File: config.mk
export PLATFORM = asap7
export DESIGN_NAME = uart_tx_unit
export DESIGN_NICKNAME = d
export VERILOG_FILES = /design/src/rtl/uart_pkg.sv /design/src/rtl/sync_fifo.sv /design/src/rtl/uart_tx_unit.sv
export SDC_FILE = /design/constraint.sdc
export NUM_CORES = 1
export LEC_CHECK = 0
export BUFFER_PORTS_ARGS = -buffer_cell BUFx2_ASAP7_75t_R
export CORE_MARGIN = 0.5
export CORE_UTILIZATION = 37
export CORNER = BC
export CTS_CLUSTER_DIAMETER = 20
export CTS_CLUSTER_SIZE = 40
export DETAILED_ROUTE_END_ITERATION = 7
export PLACE_DENSITY = 0.51
export SETUP_SLACK_MARGIN = 50.0
export SYNTH_ARGS = -nofsm -noshare
export SYNTH_HDL_FRONTEND = slang
export SYNTH_SLANG_ARGS = --single-unit
File: constraint.sdc
# times in ps, capacitances in fF
create_clock -name clk -period 580 [get_ports clk]
set_input_delay 29 -clock clk [delete_from_list [all_inputs] [get_ports clk]]
set_output_delay 29 -clock clk [all_outputs]
set_load 5 [all_outputs]
File: src/rtl/uart_pkg.sv
// Shared UART definitions: serialiser state encoding and line levels.
// Used by uart_tx_unit and the planned uart_rx_unit.
package uart_pkg;

   typedef enum logic [2:0] {
      IDLE,
      START,
      DATA,
      PARITY,
      STOP
   } tx_state_t;

   localparam int   UART_DATA_BITS   = 8;
   localparam logic UART_IDLE_LEVEL  = 1'b1;
   localparam logic UART_START_LEVEL = 1'b0;

endpackage

File: src/rtl/sync_fifo.sv
// Single-clock FIFO with registered count/full/empty and a head-of-queue read port.
// DEPTH must be a power of two (>= 2) so the pointers wrap naturally.
module sync_fifo #(
   parameter int WIDTH = 8,
   parameter int DEPTH = 16
) (
   input  logic                     clk,
   input  logic                     rstn,
   input  logic                     wr_en,
   input  logic [WIDTH-1:0]         wdata,
   input  logic                     rd_en,
   output logic [WIDTH-1:0]         rdata,
   output logic [$clog2(DEPTH):0]   count,
   output logic                     full,
   output logic                     empty
);

   localparam int PW = $clog2(DEPTH);
   localparam int CW = PW + 1;

   logic [WIDTH-1:0] r_mem [DEPTH];
   logic [PW-1:0]    r_wr_ptr;
   logic [PW-1:0]    r_rd_ptr;
   logic [CW-1:0]    r_count;
   logic             r_full;
   logic             r_empty;

   logic             w_push;
   logic             w_pop;
   logic [CW-1:0]    w_count_next;

   // Qualifiers use the registered flags, so a push while full is dropped even if a pop frees a slot.
   assign w_push = wr_en && !r_full;
   assign w_pop  = rd_en && !r_empty;

   always_comb begin
      w_count_next = r_count;
      if (w_push && !w_pop) begin
         w_count_next = r_count + CW'(1);
      end else if (!w_push && w_pop) begin
         w_count_next = r_count - CW'(1);
      end
   end

   always_ff @(posedge clk or negedge rstn) begin
      if (!rstn) begin
         r_wr_ptr <= '0;
         r_rd_ptr <= '0;
         r_count  <= '0;
         r_full   <= 1'b0;
         r_empty  <= 1'b1;
      end else begin
         if (w_push) begin
            r_wr_ptr <= r_wr_ptr + PW'(1);
         end
         if (w_pop) begin
            r_rd_ptr <= r_rd_ptr + PW'(1);
         end
         r_count <= w_count_next;
         r_full  <= (w_count_next == CW'(DEPTH));
         r_empty <= (w_count_next == '0);
      end
   end

   always_ff @(posedge clk) begin
      if (w_push) begin
         r_mem[r_wr_ptr] <= wdata;
      end
   end

   assign rdata = r_mem[r_rd_ptr];
   assign count = r_count;
   assign full  = r_full;
   assign empty = r_empty;

endmodule

File: src/rtl/uart_tx_unit.sv
// UART transmitter: byte FIFO feeding an 8N1 serialiser (LSB first, idle-high line).
// Define UART_TX_PARITY_EN to insert an even-parity bit, giving 8E1 frames.
module uart_tx_unit
   import uart_pkg::*;
#(
   parameter int CLKS_PER_BIT = 868,
   parameter int FIFO_DEPTH   = 16
) (
   input  logic       clk,
   input  logic       rstn,
   input  logic [7:0] uart_tx_data,
   input  logic       uart_wr_en,
   output logic       full,
   output logic       txd,
   output logic       busy
);

   localparam int                BAUD_W    = $clog2(CLKS_PER_BIT);
   localparam int                CNT_W     = $clog2(FIFO_DEPTH) + 1;
   localparam logic [BAUD_W-1:0] BAUD_LAST = BAUD_W'(CLKS_PER_BIT - 1);
   localparam logic [2:0]        IDX_LAST  = 3'(UART_DATA_BITS - 1);

   tx_state_t         r_state;
   tx_state_t         w_state_next;
   logic [BAUD_W-1:0] r_baud;
   logic [BAUD_W-1:0] w_baud_next;
   logic [2:0]        r_idx;
   logic [2:0]        w_idx_next;
   logic [7:0]        r_sh;
   logic [7:0]        w_sh_next;
   logic              r_txd;
   logic              w_txd_next;
   logic              r_busy;
   logic              w_busy_next;
   logic              w_pop;
   logic              w_baud_last;

   logic [7:0]        w_fifo_rdata;
   logic [CNT_W-1:0]  w_fifo_count;
   logic              w_fifo_full;
   logic              w_fifo_empty;

   sync_fifo #(
      .WIDTH (8),
      .DEPTH (FIFO_DEPTH)
   ) u_fifo (
      .clk   (clk),
      .rstn  (rstn),
      .wr_en (uart_wr_en),
      .wdata (uart_tx_data),
      .rd_en (w_pop),
      .rdata (w_fifo_rdata),
      .count (w_fifo_count),
      .full  (w_fifo_full),
      .empty (w_fifo_empty)
   );

   assign w_baud_last = (r_baud == BAUD_LAST);

   // txd is registered from the current state, so the line lags the FSM by one cycle.
   always_comb begin
      w_state_next = r_state;
      w_baud_next  = r_baud;
      w_idx_next   = r_idx;
      w_sh_next    = r_sh;
      w_pop        = 1'b0;
      w_txd_next   = UART_IDLE_LEVEL;
      case (r_state)
         IDLE: begin
            if (!w_fifo_empty) begin
               w_pop        = 1'b1;
               w_sh_next    = w_fifo_rdata;
               w_baud_next  = '0;
               w_idx_next   = '0;
               w_state_next = START;
            end
         end
         START: begin
            w_txd_next = UART_START_LEVEL;
            if (w_baud_last) begin
               w_baud_next  = '0;
               w_idx_next   = '0;
               w_state_next = DATA;
            end else begin
               w_baud_next = r_baud + BAUD_W'(1);
            end
         end
         DATA: begin
            w_txd_next = r_sh[r_idx];
            if (w_baud_last) begin
               w_baud_next = '0;
               if (r_idx == IDX_LAST) begin
`ifdef UART_TX_PARITY_EN
                  w_state_next = PARITY;
`else
                  w_state_next = STOP;
`endif
               end else begin
                  w_idx_next = r_idx + 3'd1;
               end
            end else begin
               w_baud_next = r_baud + BAUD_W'(1);
            end
         end
`ifdef UART_TX_PARITY_EN
         PARITY: begin
            w_txd_next = ^r_sh;
            if (w_baud_last) begin
               w_baud_next  = '0;
               w_state_next = STOP;
            end else begin
               w_baud_next = r_baud + BAUD_W'(1);
            end
         end
`endif
         STOP: begin
            w_txd_next = UART_IDLE_LEVEL;
            if (w_baud_last) begin
               w_baud_next  = '0;
               w_state_next = IDLE;
            end else begin
               w_baud_next = r_baud + BAUD_W'(1);
            end
         end
         default: begin
            w_state_next = IDLE;
         end
      endcase
      w_busy_next = (r_state != IDLE) || (w_fifo_count != '0);
   end

   always_ff @(posedge clk or negedge rstn) begin
      if (!rstn) begin
         r_state <= IDLE;
         r_baud  <= '0;
         r_idx   <= '0;
         r_sh    <= '0;
         r_txd   <= UART_IDLE_LEVEL;
         r_busy  <= 1'b0;
      end else begin
         r_state <= w_state_next;
         r_baud  <= w_baud_next;
         r_idx   <= w_idx_next;
         r_sh    <= w_sh_next;
         r_txd   <= w_txd_next;
         r_busy  <= w_busy_next;
      end
   end

   assign txd  = r_txd;
   assign busy = r_busy;
   assign full = w_fifo_full;

endmodule

File: asap7_excerpts/config.mk
# From asap7/config.mk (excerpt)
# The design's config.mk overrides what is set with ?=.
export DONT_USE_CELLS          = *x1p*_ASAP7* *xp*_ASAP7*
export DONT_USE_CELLS          += SDF* ICG*
export IO_PLACER_H             ?= M4
export IO_PLACER_V             ?= M5
export PLACE_DENSITY ?= 0.60
export MIN_ROUTING_LAYER       ?= M2
export MIN_CLK_ROUTING_LAYER   ?= M4
export MAX_ROUTING_LAYER       ?= M7
File: asap7_excerpts/tech.lef
# From asap7/lef/asap7_tech_1x_201209.lef (excerpt)
LAYER M2
  TYPE ROUTING ;
  DIRECTION HORIZONTAL ;
  WIDTH 0.018 ;
  PITCH 0.045 0.036 ;
END M2
LAYER M3
  TYPE ROUTING ;
  DIRECTION VERTICAL ;
  PITCH 0.036 ;
  WIDTH 0.018 ;
END M3
LAYER M4
  TYPE ROUTING ;
  DIRECTION HORIZONTAL ;
  PITCH 0.048 ;
  WIDTH 0.024 ;
END M4
LAYER M5
  TYPE ROUTING ;
  DIRECTION VERTICAL ;
  PITCH 0.048 ;
  WIDTH 0.024 ;
END M5
LAYER M6
  TYPE ROUTING ;
  DIRECTION HORIZONTAL ;
  PITCH 0.064 ;
  WIDTH 0.032 ;
END M6
LAYER M7
  TYPE ROUTING ;
  DIRECTION VERTICAL ;
  PITCH 0.064 ;
  WIDTH 0.032 ;
  TYPE ROUTING ;
  DIRECTION VERTICAL ;
END M7
# From asap7/lef/asap7sc7p5t_28_R_1x_220121a.lef (excerpt)
SITE asap7sc7p5t
  CLASS CORE ;
  SIZE 0.054 BY 0.270 ;
END asap7sc7p5t
File: asap7_excerpts/setRC.tcl
# From asap7/setRC.tcl (excerpt)
# Resistance in kohm and capacitance in fF, per um of wire. Final timing uses extracted values instead.
set_layer_rc -layer M2 -resistance 4.62311E-02 -capacitance 1.84542E-01
set_layer_rc -layer M3 -resistance 3.63251E-02 -capacitance 1.53955E-01
set_layer_rc -layer M4 -resistance 2.03083E-02 -capacitance 1.89434E-01
set_layer_rc -layer M5 -resistance 1.93005E-02 -capacitance 1.71593E-01
set_layer_rc -layer M6 -resistance 1.18619E-02 -capacitance 1.76146E-01
set_layer_rc -layer M7 -resistance 1.25311E-02 -capacitance 1.47030E-01
set_wire_rc -signal -resistance 3.23151E-02 -capacitance 1.73323E-01
set_wire_rc -clock -resistance 5.13971E-02 -capacitance 1.44549E-01
File: asap7_excerpts/cells.lib
/* Parts of the Liberty data used for synthesis and timing (excerpt, values as in the source). It
   holds, for a selection of cell families, the type with the most total area after synthesis of the
   first run. It also covers part of the worst setup path after layout of the first run. Some of
   that path's arcs have their delay table, with only the index points near the path's slews and
   loads. Further tables are examples, with their first few index points only. All files have the
   units and conditions of the first. Everything else is left out. */
/* asap7/lib/NLDM/asap7sc7p5t_AO_RVT_FF_nldm_211120.lib.gz */
library (asap7sc7p5t_AO_RVT_FF_nldm_211120) {
  delay_model : table_lookup;
  capacitive_load_unit (1,ff);
  leakage_power_unit : "1pW";
  time_unit : "1ps";
  voltage_unit : "1V";
  nom_temperature : 0;
  nom_voltage : 0.77;
  operating_conditions (PVT_0P77V_0C) {
    process : 1;
    temperature : 0;
    voltage : 0.77;
  }
  lu_table_template (delay_template_7x7_x1) {
    variable_1 : input_net_transition;
    variable_2 : total_output_net_capacitance;
  }
  power_lut_template (power_template_7x7_x1) {
    variable_1 : input_transition_time;
    variable_2 : total_output_net_capacitance;
  }
  cell (AO21x1_ASAP7_75t_R) {
    area : 0.08748;
    leakage_power () {
      value : 82.0151;
    }
    pin (Y) {
      direction : output;
      function : "(A1 * A2) + (B)";
      max_capacitance : 46.08;
      timing () {
        related_pin : "A1";
        timing_sense : positive_unate;
        timing_type : combinational;
        cell_fall (delay_template_7x7_x1) {
          index_1 ("5, 10");
          index_2 ("0.72, 1.44, 2.88");
          values ( \
            "14.2571, 16.4411, 20.2241", \
            "15.7496, 17.9323, 21.7202" \
          );
        }
      }
      internal_power () {
        related_pin : "B";
        when : "(!A1 * !A2)";
        rise_power (power_template_7x7_x1) {
          index_1 ("5, 10");
          index_2 ("0.72, 1.44");
          values ( \
            "0.124563, 0.130423", \
            "0.118582, 0.123404" \
          );
        }
      }
    }
    pin (A1) {
      direction : input;
      capacitance : 0.620008;
      rise_capacitance : 0.620008;
      fall_capacitance : 0.611597;
    }
    pin (A2) {
      direction : input;
      capacitance : 0.634173;
      rise_capacitance : 0.634173;
      fall_capacitance : 0.634001;
    }
    pin (B) {
      direction : input;
      capacitance : 0.634463;
      rise_capacitance : 0.626818;
      fall_capacitance : 0.634463;
    }
  }
}
/* asap7/lib/NLDM/asap7sc7p5t_INVBUF_RVT_FF_nldm_220122.lib.gz */
library (asap7sc7p5t_INVBUF_RVT_FF_nldm_211120) {
  lu_table_template (delay_template_7x7_x1) {
    variable_1 : input_net_transition;
    variable_2 : total_output_net_capacitance;
  }
  cell (BUFx3_ASAP7_75t_R) {
    area : 0.08748;
    pin (Y) {
      direction : output;
      function : "A";
      max_capacitance : 92.16;
      timing () {
        related_pin : "A";
        timing_sense : positive_unate;
        timing_type : combinational;
        cell_rise (delay_template_7x7_x1) {
          index_1 ("80, 160, 320");
          index_2 ("11.52, 23.04, 46.08");
          values ( \
            "34.2457, 44.549, 64.9698", \
            "40.4207, 50.6544, 71.1613", \
            "48.0169, 58.3653, 78.6883" \
          );
        }
      }
    }
    pin (A) {
      direction : input;
      capacitance : 0.693513;
      rise_capacitance : 0.693366;
      fall_capacitance : 0.693513;
    }
  }
}
/* asap7/lib/NLDM/asap7sc7p5t_OA_RVT_FF_nldm_211120.lib.gz */
library (asap7sc7p5t_OA_RVT_FF_nldm_211120) {
  cell (OA21x2_ASAP7_75t_R) {
    area : 0.10206;
    leakage_power () {
      value : 118.393;
    }
    pin (Y) {
      direction : output;
      function : "(A1 * B) + (A2 * B)";
      max_capacitance : 92.16;
    }
    pin (A1) {
      direction : input;
      capacitance : 0.618357;
      rise_capacitance : 0.61012;
      fall_capacitance : 0.618357;
    }
    pin (A2) {
      direction : input;
      capacitance : 0.64849;
      rise_capacitance : 0.64849;
      fall_capacitance : 0.648421;
    }
    pin (B) {
      direction : input;
      capacitance : 0.636321;
      rise_capacitance : 0.636321;
      fall_capacitance : 0.629252;
    }
  }
}
/* asap7/lib/NLDM/asap7sc7p5t_SIMPLE_RVT_FF_nldm_211120.lib.gz */
library (asap7sc7p5t_SIMPLE_RVT_FF_nldm_250407) {
  lu_table_template (delay_template_7x7) {
    variable_1 : input_net_transition;
    variable_2 : total_output_net_capacitance;
  }
  cell (NAND2x1_ASAP7_75t_R) {
    area : 0.08748;
    cell_leakage_power : 73.0228;
    leakage_power () {
      value : 73.0228;
    }
    pin (Y) {
      direction : output;
      function : "(!A) + (!B)";
      max_capacitance : 46.08;
    }
    pin (A) {
      direction : input;
      capacitance : 1.07898;
      rise_capacitance : 1.07898;
      fall_capacitance : 1.04531;
    }
    pin (B) {
      direction : input;
      capacitance : 1.08055;
      rise_capacitance : 1.07894;
      fall_capacitance : 1.08055;
    }
  }
  cell (NOR2x1_ASAP7_75t_R) {
    area : 0.08748;
    pin (Y) {
      direction : output;
      function : "(!A * !B)";
      max_capacitance : 46.08;
      timing () {
        related_pin : "A";
        timing_sense : negative_unate;
        timing_type : combinational;
        cell_fall (delay_template_7x7) {
          index_1 ("80, 160");
          index_2 ("2.88, 5.76");
          values ( \
            "28.4973, 39.1519", \
            "37.3514, 51.4132" \
          );
        }
      }
    }
    pin (A) {
      direction : input;
      capacitance : 1.08944;
      rise_capacitance : 1.05275;
      fall_capacitance : 1.08944;
    }
    pin (B) {
      direction : input;
      capacitance : 1.10419;
      rise_capacitance : 1.10419;
      fall_capacitance : 1.10223;
    }
  }
}
/* asap7/lib/NLDM/asap7sc7p5t_SEQ_RVT_FF_nldm_220123.lib */
library (asap7sc7p5t_SEQ_RVT_FF_nldm_220123) {
  lu_table_template (delay_template_7x7) {
    variable_1 : input_net_transition;
    variable_2 : total_output_net_capacitance;
  }
  power_lut_template (passive_power_template_7x1) {
    variable_1 : input_transition_time;
  }
  cell (DFFASRHQNx1_ASAP7_75t_R) {
    area : 0.37908;
    pin (QN) {
      direction : output;
      function : "IQN";
      max_capacitance : 46.08;
      timing () {
        related_pin : "CLK";
        timing_sense : non_unate;
        timing_type : rising_edge;
        cell_rise (delay_template_7x7) {
          index_1 ("10, 20, 40");
          index_2 ("11.52, 23.04, 46.08");
          values ( \
            "74.0094, 104.727, 165.441", \
            "76.7139, 107.432, 168.159", \
            "80.6348, 111.372, 172.001" \
          );
        }
      }
    }
    pin (CLK) {
      direction : input;
      capacitance : 0.503152;
      rise_capacitance : 0.503152;
      fall_capacitance : 0.502958;
    }
    pin (D) {
      direction : input;
      capacitance : 0.623429;
      rise_capacitance : 0.623429;
      fall_capacitance : 0.620511;
    }
    pin (RESETN) {
      direction : input;
      capacitance : 0.802909;
      rise_capacitance : 0.802909;
      fall_capacitance : 0.800303;
    }
    pin (SETN) {
      direction : input;
      capacitance : 1.16446;
      rise_capacitance : 1.16211;
      fall_capacitance : 1.16446;
    }
    ff (IQN,IQNN) {
      clear : "!SETN";
      clocked_on : "CLK";
      next_state : "!D";
      preset : "!RESETN";
    }
  }
  cell (DFFHQNx1_ASAP7_75t_R) {
    area : 0.2916;
    leakage_power () {
      value : 150.698;
    }
    pin (QN) {
      direction : output;
      function : "IQN";
      max_capacitance : 46.08;
    }
    pin (CLK) {
      direction : input;
      capacitance : 0.52201;
      rise_capacitance : 0.517449;
      fall_capacitance : 0.52201;
      internal_power () {
        when : "(!D * !QN)";
        fall_power (passive_power_template_7x1) {
          index_1 ("5, 10, 20");
          values ( \
            "0.729938, 0.724046, 0.718802" \
          );
        }
      }
    }
    pin (D) {
      direction : input;
      capacitance : 0.62135;
      rise_capacitance : 0.62135;
      fall_capacitance : 0.619256;
    }
    ff (IQN,IQNN) {
      clocked_on : "CLK";
      next_state : "!D";
    }
  }
}
* The excerpt's cells in the synthesized netlist of the first run *
cells by type
  library cell                   number  total area (sq um)
  DFFHQNx1                       128     37.325
  DFFASRHQNx1                    41      15.542
  AO21x1                         114     9.973
  NAND2x1                        110     9.623
  OA21x2                         74      7.552
  NOR2x1                         72      6.299
  BUFx3                          20      1.750
  types not in the excerpt (33)  342     31.697
  total                          901     119.760

* Slew, load and delay along the final worst setup path of the first run *
Extracted parasitics: loads include the wires, and delays are computed at the effective capacitance, not at the whole load.

launch
  path kind = reg2reg
  clock arrival at the launching flip-flop = 63.7 ps

arcs
  library cell  pins       edge in and out  input wire delay (ps)  input slew (ps)  fanout  load (fF)  arc delay (ps)  arrival at the output (ps)
  DFFASRHQNx1   CLK to QN  rise to rise     0.0                    13.2             15      12.13      75.7            139.3
  BUFx3         A to Y     rise to rise     2.3                    82.8             46      43.54      56.5            198.1
  NOR2x1        A to Y     rise to fall     7.5                    102.2            8       4.89       38.6            244.2
  OA211x2       C to Y     fall to fall     0.4                    49.5             1       0.99       41.0            285.6
  OR4x1         D to Y     fall to fall     0.1                    10.7             1       0.71       26.3            312.0
  AO21x1        A1 to Y    fall to fall     0.1                    9.7              1       0.71       15.6            327.6

at the end point
  arrival = 327.7 ps
  required time = 639.2 ps
  slack = 311.5 ps

==> flow_summary.ini, run 1 <==
[global_routing]
grt_pass1_vias = 6606
grt_max_degree = 47
grt_first_pass_wirelength_um = 3721
m4_usage = 0.01867
grt_util_m2 = 0.2207
grt_usage = 0.08390
gr-total-overflow = 0
m3_usage = 0.1557
busiest_layer = M2

[synth]
synthCells = 901
yosysWarnings = 1
synth_cell_types = 40
synthFlopType = DFFHQNx1
synth-seq-area-share = 0.4414
syn-cell-area_um2 = 119.8
avgSynthCellArea_um2 = 0.1329
async_reset_ff_frac = 0.2426
ys_seq_elements = 169

[min_path]
min_path_type = input pin to flop

[worst_setup_path]
cp.required_ps = 639
crit_type = flop to flop
end_kind = flop
start_kind = flop
cp_max_fo = 46
crit_arrival_ps = 328
r2r_slack_ps = 312

[final_layout]
drive_above_1_share = 0.2746
fin_nets = 934
fill_cells = 1562
antenna_cells = 0
multi_input_comb_area_um2 = 56.83
regArea_um2 = 52.87
area_growth_pct = 5.296

[die]
die_h_um = 18.99
num_rows = 66
core_area_um2 = 319.5
die_w_um = 18.99
start_util = 0.3749
die_area_um2 = 360.6
pin_count = 14

[pwr]
vdd_ir_drop_max_uv = 2720
p_clk_frac = 0.205
swShare = 0.3086
pwr-share-comb = 0.317
seq_power_share = 0.478
netSwitchingPower_uw = 584.1
internal_power_mw = 1.308
leakagePower_nw = 74.58
fin_total_pwr_mw = 1.893
powerDensity_nw_per_um2 = 15010

[clocking]
cts-root-buf = BUFx4
clock-sinks = 169
cts.path.max_buffers = 2
clk_latency_ps = 66
cts_buffers = 17
cts.clk_slew.worst_paths_ps = 15
cts-htree-levels = 4
cts_tree = done

[drt]
postRouteAntennaNets = 0
drt-wirelength-per-cell_um = 2.312
first_pass_iters = 4
postRouteWirelength_um = 2469
wl_m2_um = 1166
via_count = 7718
drtIter0Drc = 234
viasPerCell = 7.227
route.m3.wl_um = 1153
wl_m4_um = 118
drc = 0

[timing]
period_minus_slack_ps = 268.5
hold_viol_final = 0
rsz0062_at_grt = false
timing.fmax_mhz = 3725
setup_viol = 0
slew_viol_final = 0
fin_skew_ps = 4.610
slew_headroom = 0.5380
tns_ps = 0
worst_pin_slew_ps = 147.9
period_share = 0.4629
fin_ws_ps = 311.5

[place]
pre_cts_ws_ps = 312.0
dp_hpwl_um = 1612
portBuffers = 13
place.gp.congestion = 0.5394

[run]
cap_viol_max_count = 0

[outcome]
outcome = finished, final reports clean
## metrics by stage
stage          hold slack [ps]  area, um2    util  std cells
6_report                 1.543      126.1  0.3947       1068
5_1_grt                 0.5745      126.1  0.3947       1068
4_1_cts                0.09726      125.9  0.3940       1065
3_5_place_dp             44.72      120.4  0.3770       1027
3_3_place_gp             44.96      120.4  0.3770       1027
2_1_floorplan            3.208      121.5       -        941
## registers in the layout (all words and copies together) (netlist names)
register and count:
u_fifo.r_mem 128, r_baud 10, r_sh 8, u_fifo.count 5, u_fifo.r_rd_ptr 4, u_fifo.r_wr_ptr 4
r_idx 3, r_state 3, busy 1, txd 1, u_fifo.empty 1, u_fifo.full 1
## layout make-up
cell class,count,area share
tie,41,0.01422
timing repair buffer,24,0.01411
multi-input combinational,581,0.4507
sequential,169,0.4192
tap,132,0.03052
clock inverter,12,0.008787
clock buffer,20,0.03099
inverter,89,0.03145
## layer usage
layer / vias to the layer above / part of all wire
M4: 34 / 0.048
M5: 0 / 0.012
M7: - / 0
M6: 0 / 0
M2: 4382 / 0.47
M3: 278 / 0.47
M1: 3024 / -
## worst max-delay path, cell delays in order, from the launching register on
cell         delay, ps
DFFASRHQNx1         76
BUFx3               57
NOR2x1              39
OA211x2             41
OR4x1               26
AO21x1              16
## cells in the final DEF (no fill, tap or decap), drive strengths merged
cell type	count
OR4	13
AND5	4
OA211	59
AND2	32
AOI21	3
DFFHQN	128
AO21	114
OR3	24
OA21	74
AO32	9
OAI21	9
XOR2	5
OAI22	1
XNOR2	11
NOR2	72
AOI22	5
MAJ	1
NAND2	112
DFFASRHQN	41
OR5	1
INV	101
TIEHI	41
OR2	5
AND4	8
BUF	44
AND3	17
NAND3	2
## power by group through the flow
stage / clock network (mW) / registers [mW] / logic [mW]
after CTS: 0.392 / 0.905 / 0.600
after global placement: 0 / 0.920 / 0.597
after global routing: 0.405 / 0.915 / 0.628
final: 0.387 / 0.905 / 0.601
after detailed placement: 0 / 0.918 / 0.596
after floorplan: 0 / 0.896 / 0.579
## kinds of logic after synthesis
group           after synthesis  share of synthesized area
simple gates                290                     0.2205
compound gates              274                     0.2316
flops                       169                     0.4414
buf+inv                     150                    0.08364
xor+xnor                     16                    0.02143
fa+ha+maj                     1                   0.001096
other cells                   1                  0.0003652
## cell usage after synthesis (all sizes together) (4+ instances only)
master     number  area (um2)
AND2           32       2.974
AND3           17       1.502
AND4            8      0.8602
AND5            4      0.4666
AO21          114       9.973
AO32            9       1.050
AOI22           5      0.7290
BUF            61       6.051
DFFASRHQN      41       15.54
DFFHQN        128       37.32
INV            89       3.966
NAND2         112       9.914
NOR2           72       6.299
OA21           74       7.552
OA211          59       6.882
OAI21           9       1.050
OR2             5      0.4374
OR3            24       2.172
OR4            13       1.341
XNOR2          11       1.764
XOR2            5      0.8019
## what timing repair did
action,4_1_cts,5_1_grt
hold buffers,6,3
resized for setup,0,0
setup buffers,0,0
endpoints found under the hold margin,45,3
## worst paths after layout
check	start	depth (start not counted)	endpoint
setup / recovery	u_fifo.r_rd_ptr[0]$_DFFE_PN0P_	5	r_sh[6]$_DFFE_PN0P_
hold / removal	uart_tx_data[1]	2	u_fifo.r_mem[11][1]$_DFFE_PP_
setup reg to reg	u_fifo.r_rd_ptr[0]$_DFFE_PN0P_	5	r_sh[6]$_DFFE_PN0P_
hold reg to reg	u_fifo.r_mem[7][1]$_DFFE_PP_	2	u_fifo.r_mem[7][1]$_DFFE_PP_
max in group asynchronous	rstn	3	txd$_DFF_PN1_
min in group asynchronous	rstn	3	u_fifo.count[3]$_DFF_PN0_
Power figures use the tool's default switching activity.
==> run 2: changes to the inputs <==
Settings changed: ABC_AREA set to 1.
Clock period 580 ps to 265 ps, I/O delays scaled along.
==> run 2 against run 1 <==
Maximum frequency grew 26%. Clock skew grew 0.42 ps. Highest routed layer unchanged. Largest power group unchanged. Design area grew 8.9%.
==> flow_summary.ini, run 2 <==
[outcome]
outcome = finished, final reports clean

[synth]
synthFlopType = DFFHQNx1
avgSynthCellArea_um2 = 0.1298
synth_comb_area_leader = compound AO/OA/AOI/OAI gates
syn-cell-area_um2 = 122.4
ys_seq_elements = 169
yosys.area.top_type = DFFHQNx1
yosys-top-cells-area = DFFHQNx1 (30%), DFFASRHQNx1 (13%), AO21x1 (11%), NAND2x1 (11%), OA21x2 (8.1%)
yosys.area_share.simple = 0.2168
synth_common_cells = AO21x1 (150), NAND2x1 (150), DFFHQNx1 (128)
async_reset_ff_frac = 0.2426
synthXorXnorAreaFrac = 0.01441
yosysTopAreaCellShare = 0.3048
synth_cell_types = 34
synth-compound-area-share = 0.2686
synthCells = 943
synthAdderAreaFrac = 0.001072
synth-seq-area-share = 0.4318
yosysWarnings = 1

[timing]
rsz0062_at_grt = true
timing.fmax_mhz = 4693
worst_pin_slew_ps = 125.8
period_share = 0.8041
fin_skew_ps = 5.025
tns_ps = 0
slew_viol_final = 0
slew_headroom = 0.6069
period_minus_slack_ps = 213.1
hold_viol_final = 0
setup_viol = 0

[global_routing]
grt_first_pass_wirelength_um = 3808
gr-total-overflow = 0
grt_usage = 0.08399
grt_max_degree = 46
grt_pass1_vias = 7233

[worst_setup_path]
crit_type = flop to flop
path_cells = AND2x4, AND3x1, NAND2x1, NAND2x1, OA21x2, BUFx2
cp_common_cell = NAND2x1
crit_arrival_ps = 270
end_kind = flop
crit_buf_inv = 1
critPathSlowestCell = NAND2x1
cp_slowest_stage_delay_ps = 46
cp_max_fo = 16
crit_family = simple AND/OR/NAND/NOR gates
start_kind = flop
cp.required_ps = 322

[final_layout]
final_cell_mix = AO21x1 (150), NAND2x1 (146), DFFHQNx1 (128)
fill_cells = 1675
reg_top3 = u_fifo.r_mem x128, r_baud x10, r_sh x8
area_growth_pct = 12.18
top_register = u_fifo.r_mem
drive_above_1_share = 0.2259
final_common_cell = AO21x1
fin_area_um2 = 137.4
antenna_cells = 0
final_util = 0.4185
fin_nets = 1034
largest_reg_flops = 128

[clocking]
clock-sinks = 169
clk_latency_ps = 66
cts.path.max_buffers = 2
cts_buffers = 17
cts-htree-levels = 4
cts-root-buf = BUFx4
cts.clk_slew.worst_paths_ps = 14
cts_tree = done

[die]
pin_count = 14
die_w_um = 19.19
die_area_um2 = 368.3
start_util = 0.3730
die_h_um = 19.19
core_area_um2 = 328.2
num_rows = 67

[pwr]
powerDensity_nw_per_um2 = 30670
leakagePower_nw = 84.29
fin_total_pwr_mw = 4.213
vdd_ir_drop_max_uv = 6753

[min_path]
min_path_type = input pin to flop

[drt]
drtIter0Drc = 87
postRouteWirelength_um = 2424
postRouteAntennaNets = 0
first_pass_iters = 3
viasPerCell = 6.750
via_count = 7898
drt-wirelength-per-cell_um = 2.072
drc = 0

[place]
place.gp.congestion = 0.5512
dpl_cell_area_um2 = 127.1
dp_hpwl_um = 1606
portBuffers = 13

[run]
cap_viol_max_count = 0
==> run 2: cell types whose count changed after synthesis, moves of 12 or more <==
| cell | previous run | this run |
|---|---|---|
| AND2x2 | 29 | 7 |
| AO21x1 | 114 | 150 |
| AOI21x1 | 3 | 39 |
| INVx1 | 85 | 102 |
| NAND2x1 | 110 | 150 |
| NOR2x1 | 72 | 93 |
| OA211x2 | 59 | 0 |
| OA21x2 | 74 | 97 |
| OAI21x1 | 9 | 21 |
| OR3x1 | 21 | 0 |
==> run 2: repair_timing <==
action                                 4_1_cts  5_1_grt
pin swaps                                    2        1
hold buffers                                25        0
setup endpoints to repair                    5       32
gates resized for setup                      0        6
endpoints found under the hold margin      116        0
setup buffers                                6        6
==> run 2: layout make-up <==
| class | count | area, um2 | area share |
|---|---|---|---|
| Multi-Input combinational cell | 622 | 61.63 | 0.4487 |
| Sequential cell | 169 | 52.87 | 0.3849 |
| Clock buffer | 26 | 6.138 | 0.04469 |
| Timing Repair Buffer | 67 | 5.730 | 0.04172 |
| Inverter | 105 | 4.666 | 0.03397 |
| Tap cell | 134 | 3.907 | 0.02845 |
| Tie cell | 41 | 1.793 | 0.01306 |
| Clock inverter | 6 | 0.6269 | 0.004564 |
==> run 2: metrics by stage <==
stage               hold WS (ps)  worst slack (ps)  cells
floorplan                 -12.54             53.62    983
CTS                      0.02506             50.31   1164
global route              0.7403             43.60   1170
global placement           26.40             45.47   1101
finish                    0.9588             51.90   1170
detailed placement         25.91             43.34   1101
==> run 2: cell families (layout without fill, tap and decap cells) <==
kind of cell,Yosys count,in the layout
other cells,1,41
flops,169,169
xor+xnor,11,11
fa+ha+maj,1,1
simple gates,286,286
buf+inv,151,204
compound gates,324,324
==> run 2: per-layer routing <==
metal / GRT usage / up-vias / wire length [um]
M4: 0.01560 / 27 / 65
M1: - / 3188 / -
M3: 0.1797 / 173 / 1278
M5: 0.01834 / 0 / 29
M6: 0 / 0 / 0
M2: 0.1934 / 4510 / 1050
M7: 0 / - / 0
==> run 2: report_power, final <==
part / leakage [nW] / internal, mW / switching, mW / total, mW
registers: 23.4 / 1.61 / 0.241 / 1.85
clock network: 6.49 / 0.677 / 0.407 / 1.08
logic: 54.4 / 0.684 / 0.598 / 1.28
total: 84.3 / 2.97 / 1.25 / 4.21
==> run 2: worst paths after layout <==
path,start,endpoint,slack [ps],cells after the start
worst max register to register,u_fifo.full$_DFF_PN0_,u_fifo.r_mem[4][7]$_DFFE_PP_,52,6
max in group asynchronous,rstn,u_fifo.empty$_DFF_PN1_,216,5
worst min-delay path,uart_tx_data[4],u_fifo.r_mem[10][4]$_DFFE_PP_,1,5
min in group asynchronous,rstn,r_baud[9]$_DFFE_PN0P_,4,5
worst max-delay path,u_fifo.full$_DFF_PN0_,u_fifo.r_mem[4][7]$_DFFE_PP_,52,6
worst min register to register,r_baud[6]$_DFFE_PN0P_,r_baud[6]$_DFFE_PN0P_,42,1
==> run 2: worst reg2reg max path: stages (launching register included) <==
cell and delay, ps:
DFFASRHQNx1 45, AND2x4 22, AND3x1 36, NAND2x1 47
NAND2x1 27, OA21x2 18, BUFx2 13
==> run 3: changes to the inputs <==
Settings changed: PLACE_DENSITY 0.51 to 0.53.
Clock period 265 ps to 190 ps, I/O delays scaled along.
==> run 3 against run 2 <==
The flow now finishes with violations (setup timing). Combinational power rose by 70%. Critical path depth rose by 2. Global-route usage rose by 1.3 points. Count of clock-buffer cells in the layout is 1 higher. Sequential power is 41% higher. Utilization grew 5.5 points. Die area unchanged. Largest cell class unchanged.
==> flow_summary.ini, run 3 (synthesized netlist as in run 2, its figures left out) <==
[outcome]
outcome = finished, violations left
violations = setup timing

[global_routing]
grt_usage = 0.09741
busiest_layer = M2
grt_max_degree = 29
m3_usage = 0.1999
grt_first_pass_wirelength_um = 4325
gr-total-overflow = 0
grt_util_m2 = 0.2379
m4_usage = 0.01731
grt_pass1_vias = 7740

[final_layout]
area_growth_pct = 26.90
instances_no_fill = 1290
antenna_cells = 0
fin_nets = 1154
drive_above_1_share = 0.3711
final_cell_mix = AO21x1 (150), DFFHQNx1 (128), NAND2x1 (119)
largest_reg_flops = 128
top_register = u_fifo.r_mem
reg_top3 = u_fifo.r_mem x128, r_baud x10, r_sh x8
final_common_cell = AO21x1
fill_cells = 1698

[place]
dp_hpwl_um = 1720
pre_cts_ws_ps = -8.261
place.gp.congestion = 0.5425
dpl.cell_count = 1148
portBuffers = 13

[drt]
first_pass_iters = 4
drtIter0Drc = 109
wl_m2_um = 1256
drc = 0
postRouteAntennaNets = 0
viasPerCell = 6.863
postRouteWirelength_um = 2955
route.m3.wl_um = 1479
drt-wirelength-per-cell_um = 2.291
wl_m4_um = 182
via_count = 8853

[worst_setup_path]
cp_slowest_stage_delay_ps = 51
cp.required_ps = 240
crit_arrival_ps = 243
crit_type = flop to flop
end_kind = flop
start_kind = flop
critPathSlowestCell = DFFASRHQNx1
cp_common_cell = BUFx3
cp_max_fo = 5
path_cells = BUFx3, INVx2, AND3x1, OR2x2, AOI21x1, BUFx3, AO21x1, NAND2x1

[clocking]
cts_tree = done
clock-sinks = 169
cts_buffers = 17
cts.clk_slew.worst_paths_ps = 12
cts.path.max_buffers = 2
cts-htree-levels = 4
clk_latency_ps = 68
cts-root-buf = BUFx4

[run]
cap_viol_max_count = 0

[pwr]
leakagePower_nw = 110.1
fin_total_pwr_mw = 6.010
powerDensity_nw_per_um2 = 38680
vdd_ir_drop_max_uv = 8987

[timing]
fin_skew_ps = 7.748
hold_viol_final = 0
period_minus_slack_ps = 192.8
rsz0062_at_grt = true
timing.fmax_mhz = 5186
worst_pin_slew_ps = 100.3
setup_viol = 7
period_share = 1.015
fin_hold_ws_ps = 1.329
tns_ps = -11.04
slew_viol_final = 0
fin_ws_ps = -2.840
slew_headroom = 0.6865

[min_path]
min_path_type = input pin to flop

[die]
num_rows = 67
die_area_um2 = 368.3
core_area_um2 = 328.2
pin_count = 14
die_h_um = 19.19
die_w_um = 19.19
start_util = 0.3730
-- run 3: cell count changes in the layout (fill, tap and decap cells not counted), moves of 6 or more --
cell / before / now
BUFx3: 21 / 72
BUFx6f: 7 / 55
NAND2x2: 8 / 44
NOR2x2: 1 / 32
NOR2x1: 92 / 62
NAND2x1: 146 / 119
INVx1: 102 / 89
INVx2: 2 / 10
BUFx12f: 0 / 7
INVx3: 1 / 7
-- run 3: critical path: cells and delay by family, from the launching register on --
kind | cells | cell delay (ps)
buffers and inverters | 3 | 51
DFF | 1 | 51
and+or+nand+nor | 3 | 45
AOI/OAI and AO/OA | 2 | 30
-- run 3: metrics by stage --
| step | cell area [um2] | util |
|---|---|---|
| global route | 155.4 | 0.4734 |
| detailed placement | 133.8 | 0.4076 |
| CTS | 149.9 | 0.4566 |
| global placement | 133.8 | 0.4076 |
| floorplan | 127.5 | - |
| finish | 155.4 | 0.4734 |
-- run 3: path summary, 6_finish.rpt --
path                                         from  cells past startpoint                            end  slack [ps]
setup reg to reg           r_state[0]$_DFFE_PN0P_                      8         r_state[1]$_DFFE_PN0P_          -3
hold reg to reg               r_sh[0]$_DFFE_PN0P_                      1            r_sh[0]$_DFFE_PN0P_          40
max in group asynchronous                    rstn                      5         u_fifo.empty$_DFF_PN1_         140
hold / removal                    uart_tx_data[1]                      4  u_fifo.r_mem[15][1]$_DFFE_PP_           1
min in group asynchronous                    rstn                      6          r_baud[9]$_DFFE_PN0P_           2
setup / recovery           r_state[0]$_DFFE_PN0P_                      8         r_state[1]$_DFFE_PN0P_          -3
-- run 3: repair_timing --
item,CTS,global route
setup buffers,42,19
hold buffers,25,1
endpoints found under the hold margin,114,6
cloned,14,9
setup endpoints to repair,169,170
resized for setup,72,59
pin swaps,44,44
-- run 3: power by group --
group | leakage, nW | switching [mW] | internal, mW | total [mW]
Combinational | 82.0 | 1.02 | 1.15 | 2.17
Sequential | 23.4 | 0.360 | 2.24 | 2.60
Clock | 4.79 | 0.522 | 0.712 | 1.23
-- run 3: area by class of cell --
type | instances | area (um2) | area share
Clock buffer | 27 | 4.870 | 0.03134
Timing Repair inverter | 2 | 0.1750 | 0.001126
Sequential cell | 169 | 52.87 | 0.3402
Inverter | 105 | 5.074 | 0.03265
Tie cell | 41 | 1.793 | 0.01154
Clock inverter | 5 | 0.3937 | 0.002534
Multi-Input combinational cell | 632 | 67.05 | 0.4315
Timing Repair Buffer | 175 | 19.25 | 0.1239
Tap cell | 134 | 3.907 | 0.02515
-- run 3: routing by layer --
metal / up-vias / part of all wire
M4: 32 / 0.062
M5: 0 / 0.012
M7: - / 0
M3: 316 / 0.50
M2: 5067 / 0.43
M6: 0 / 0
M1: 3438 / -
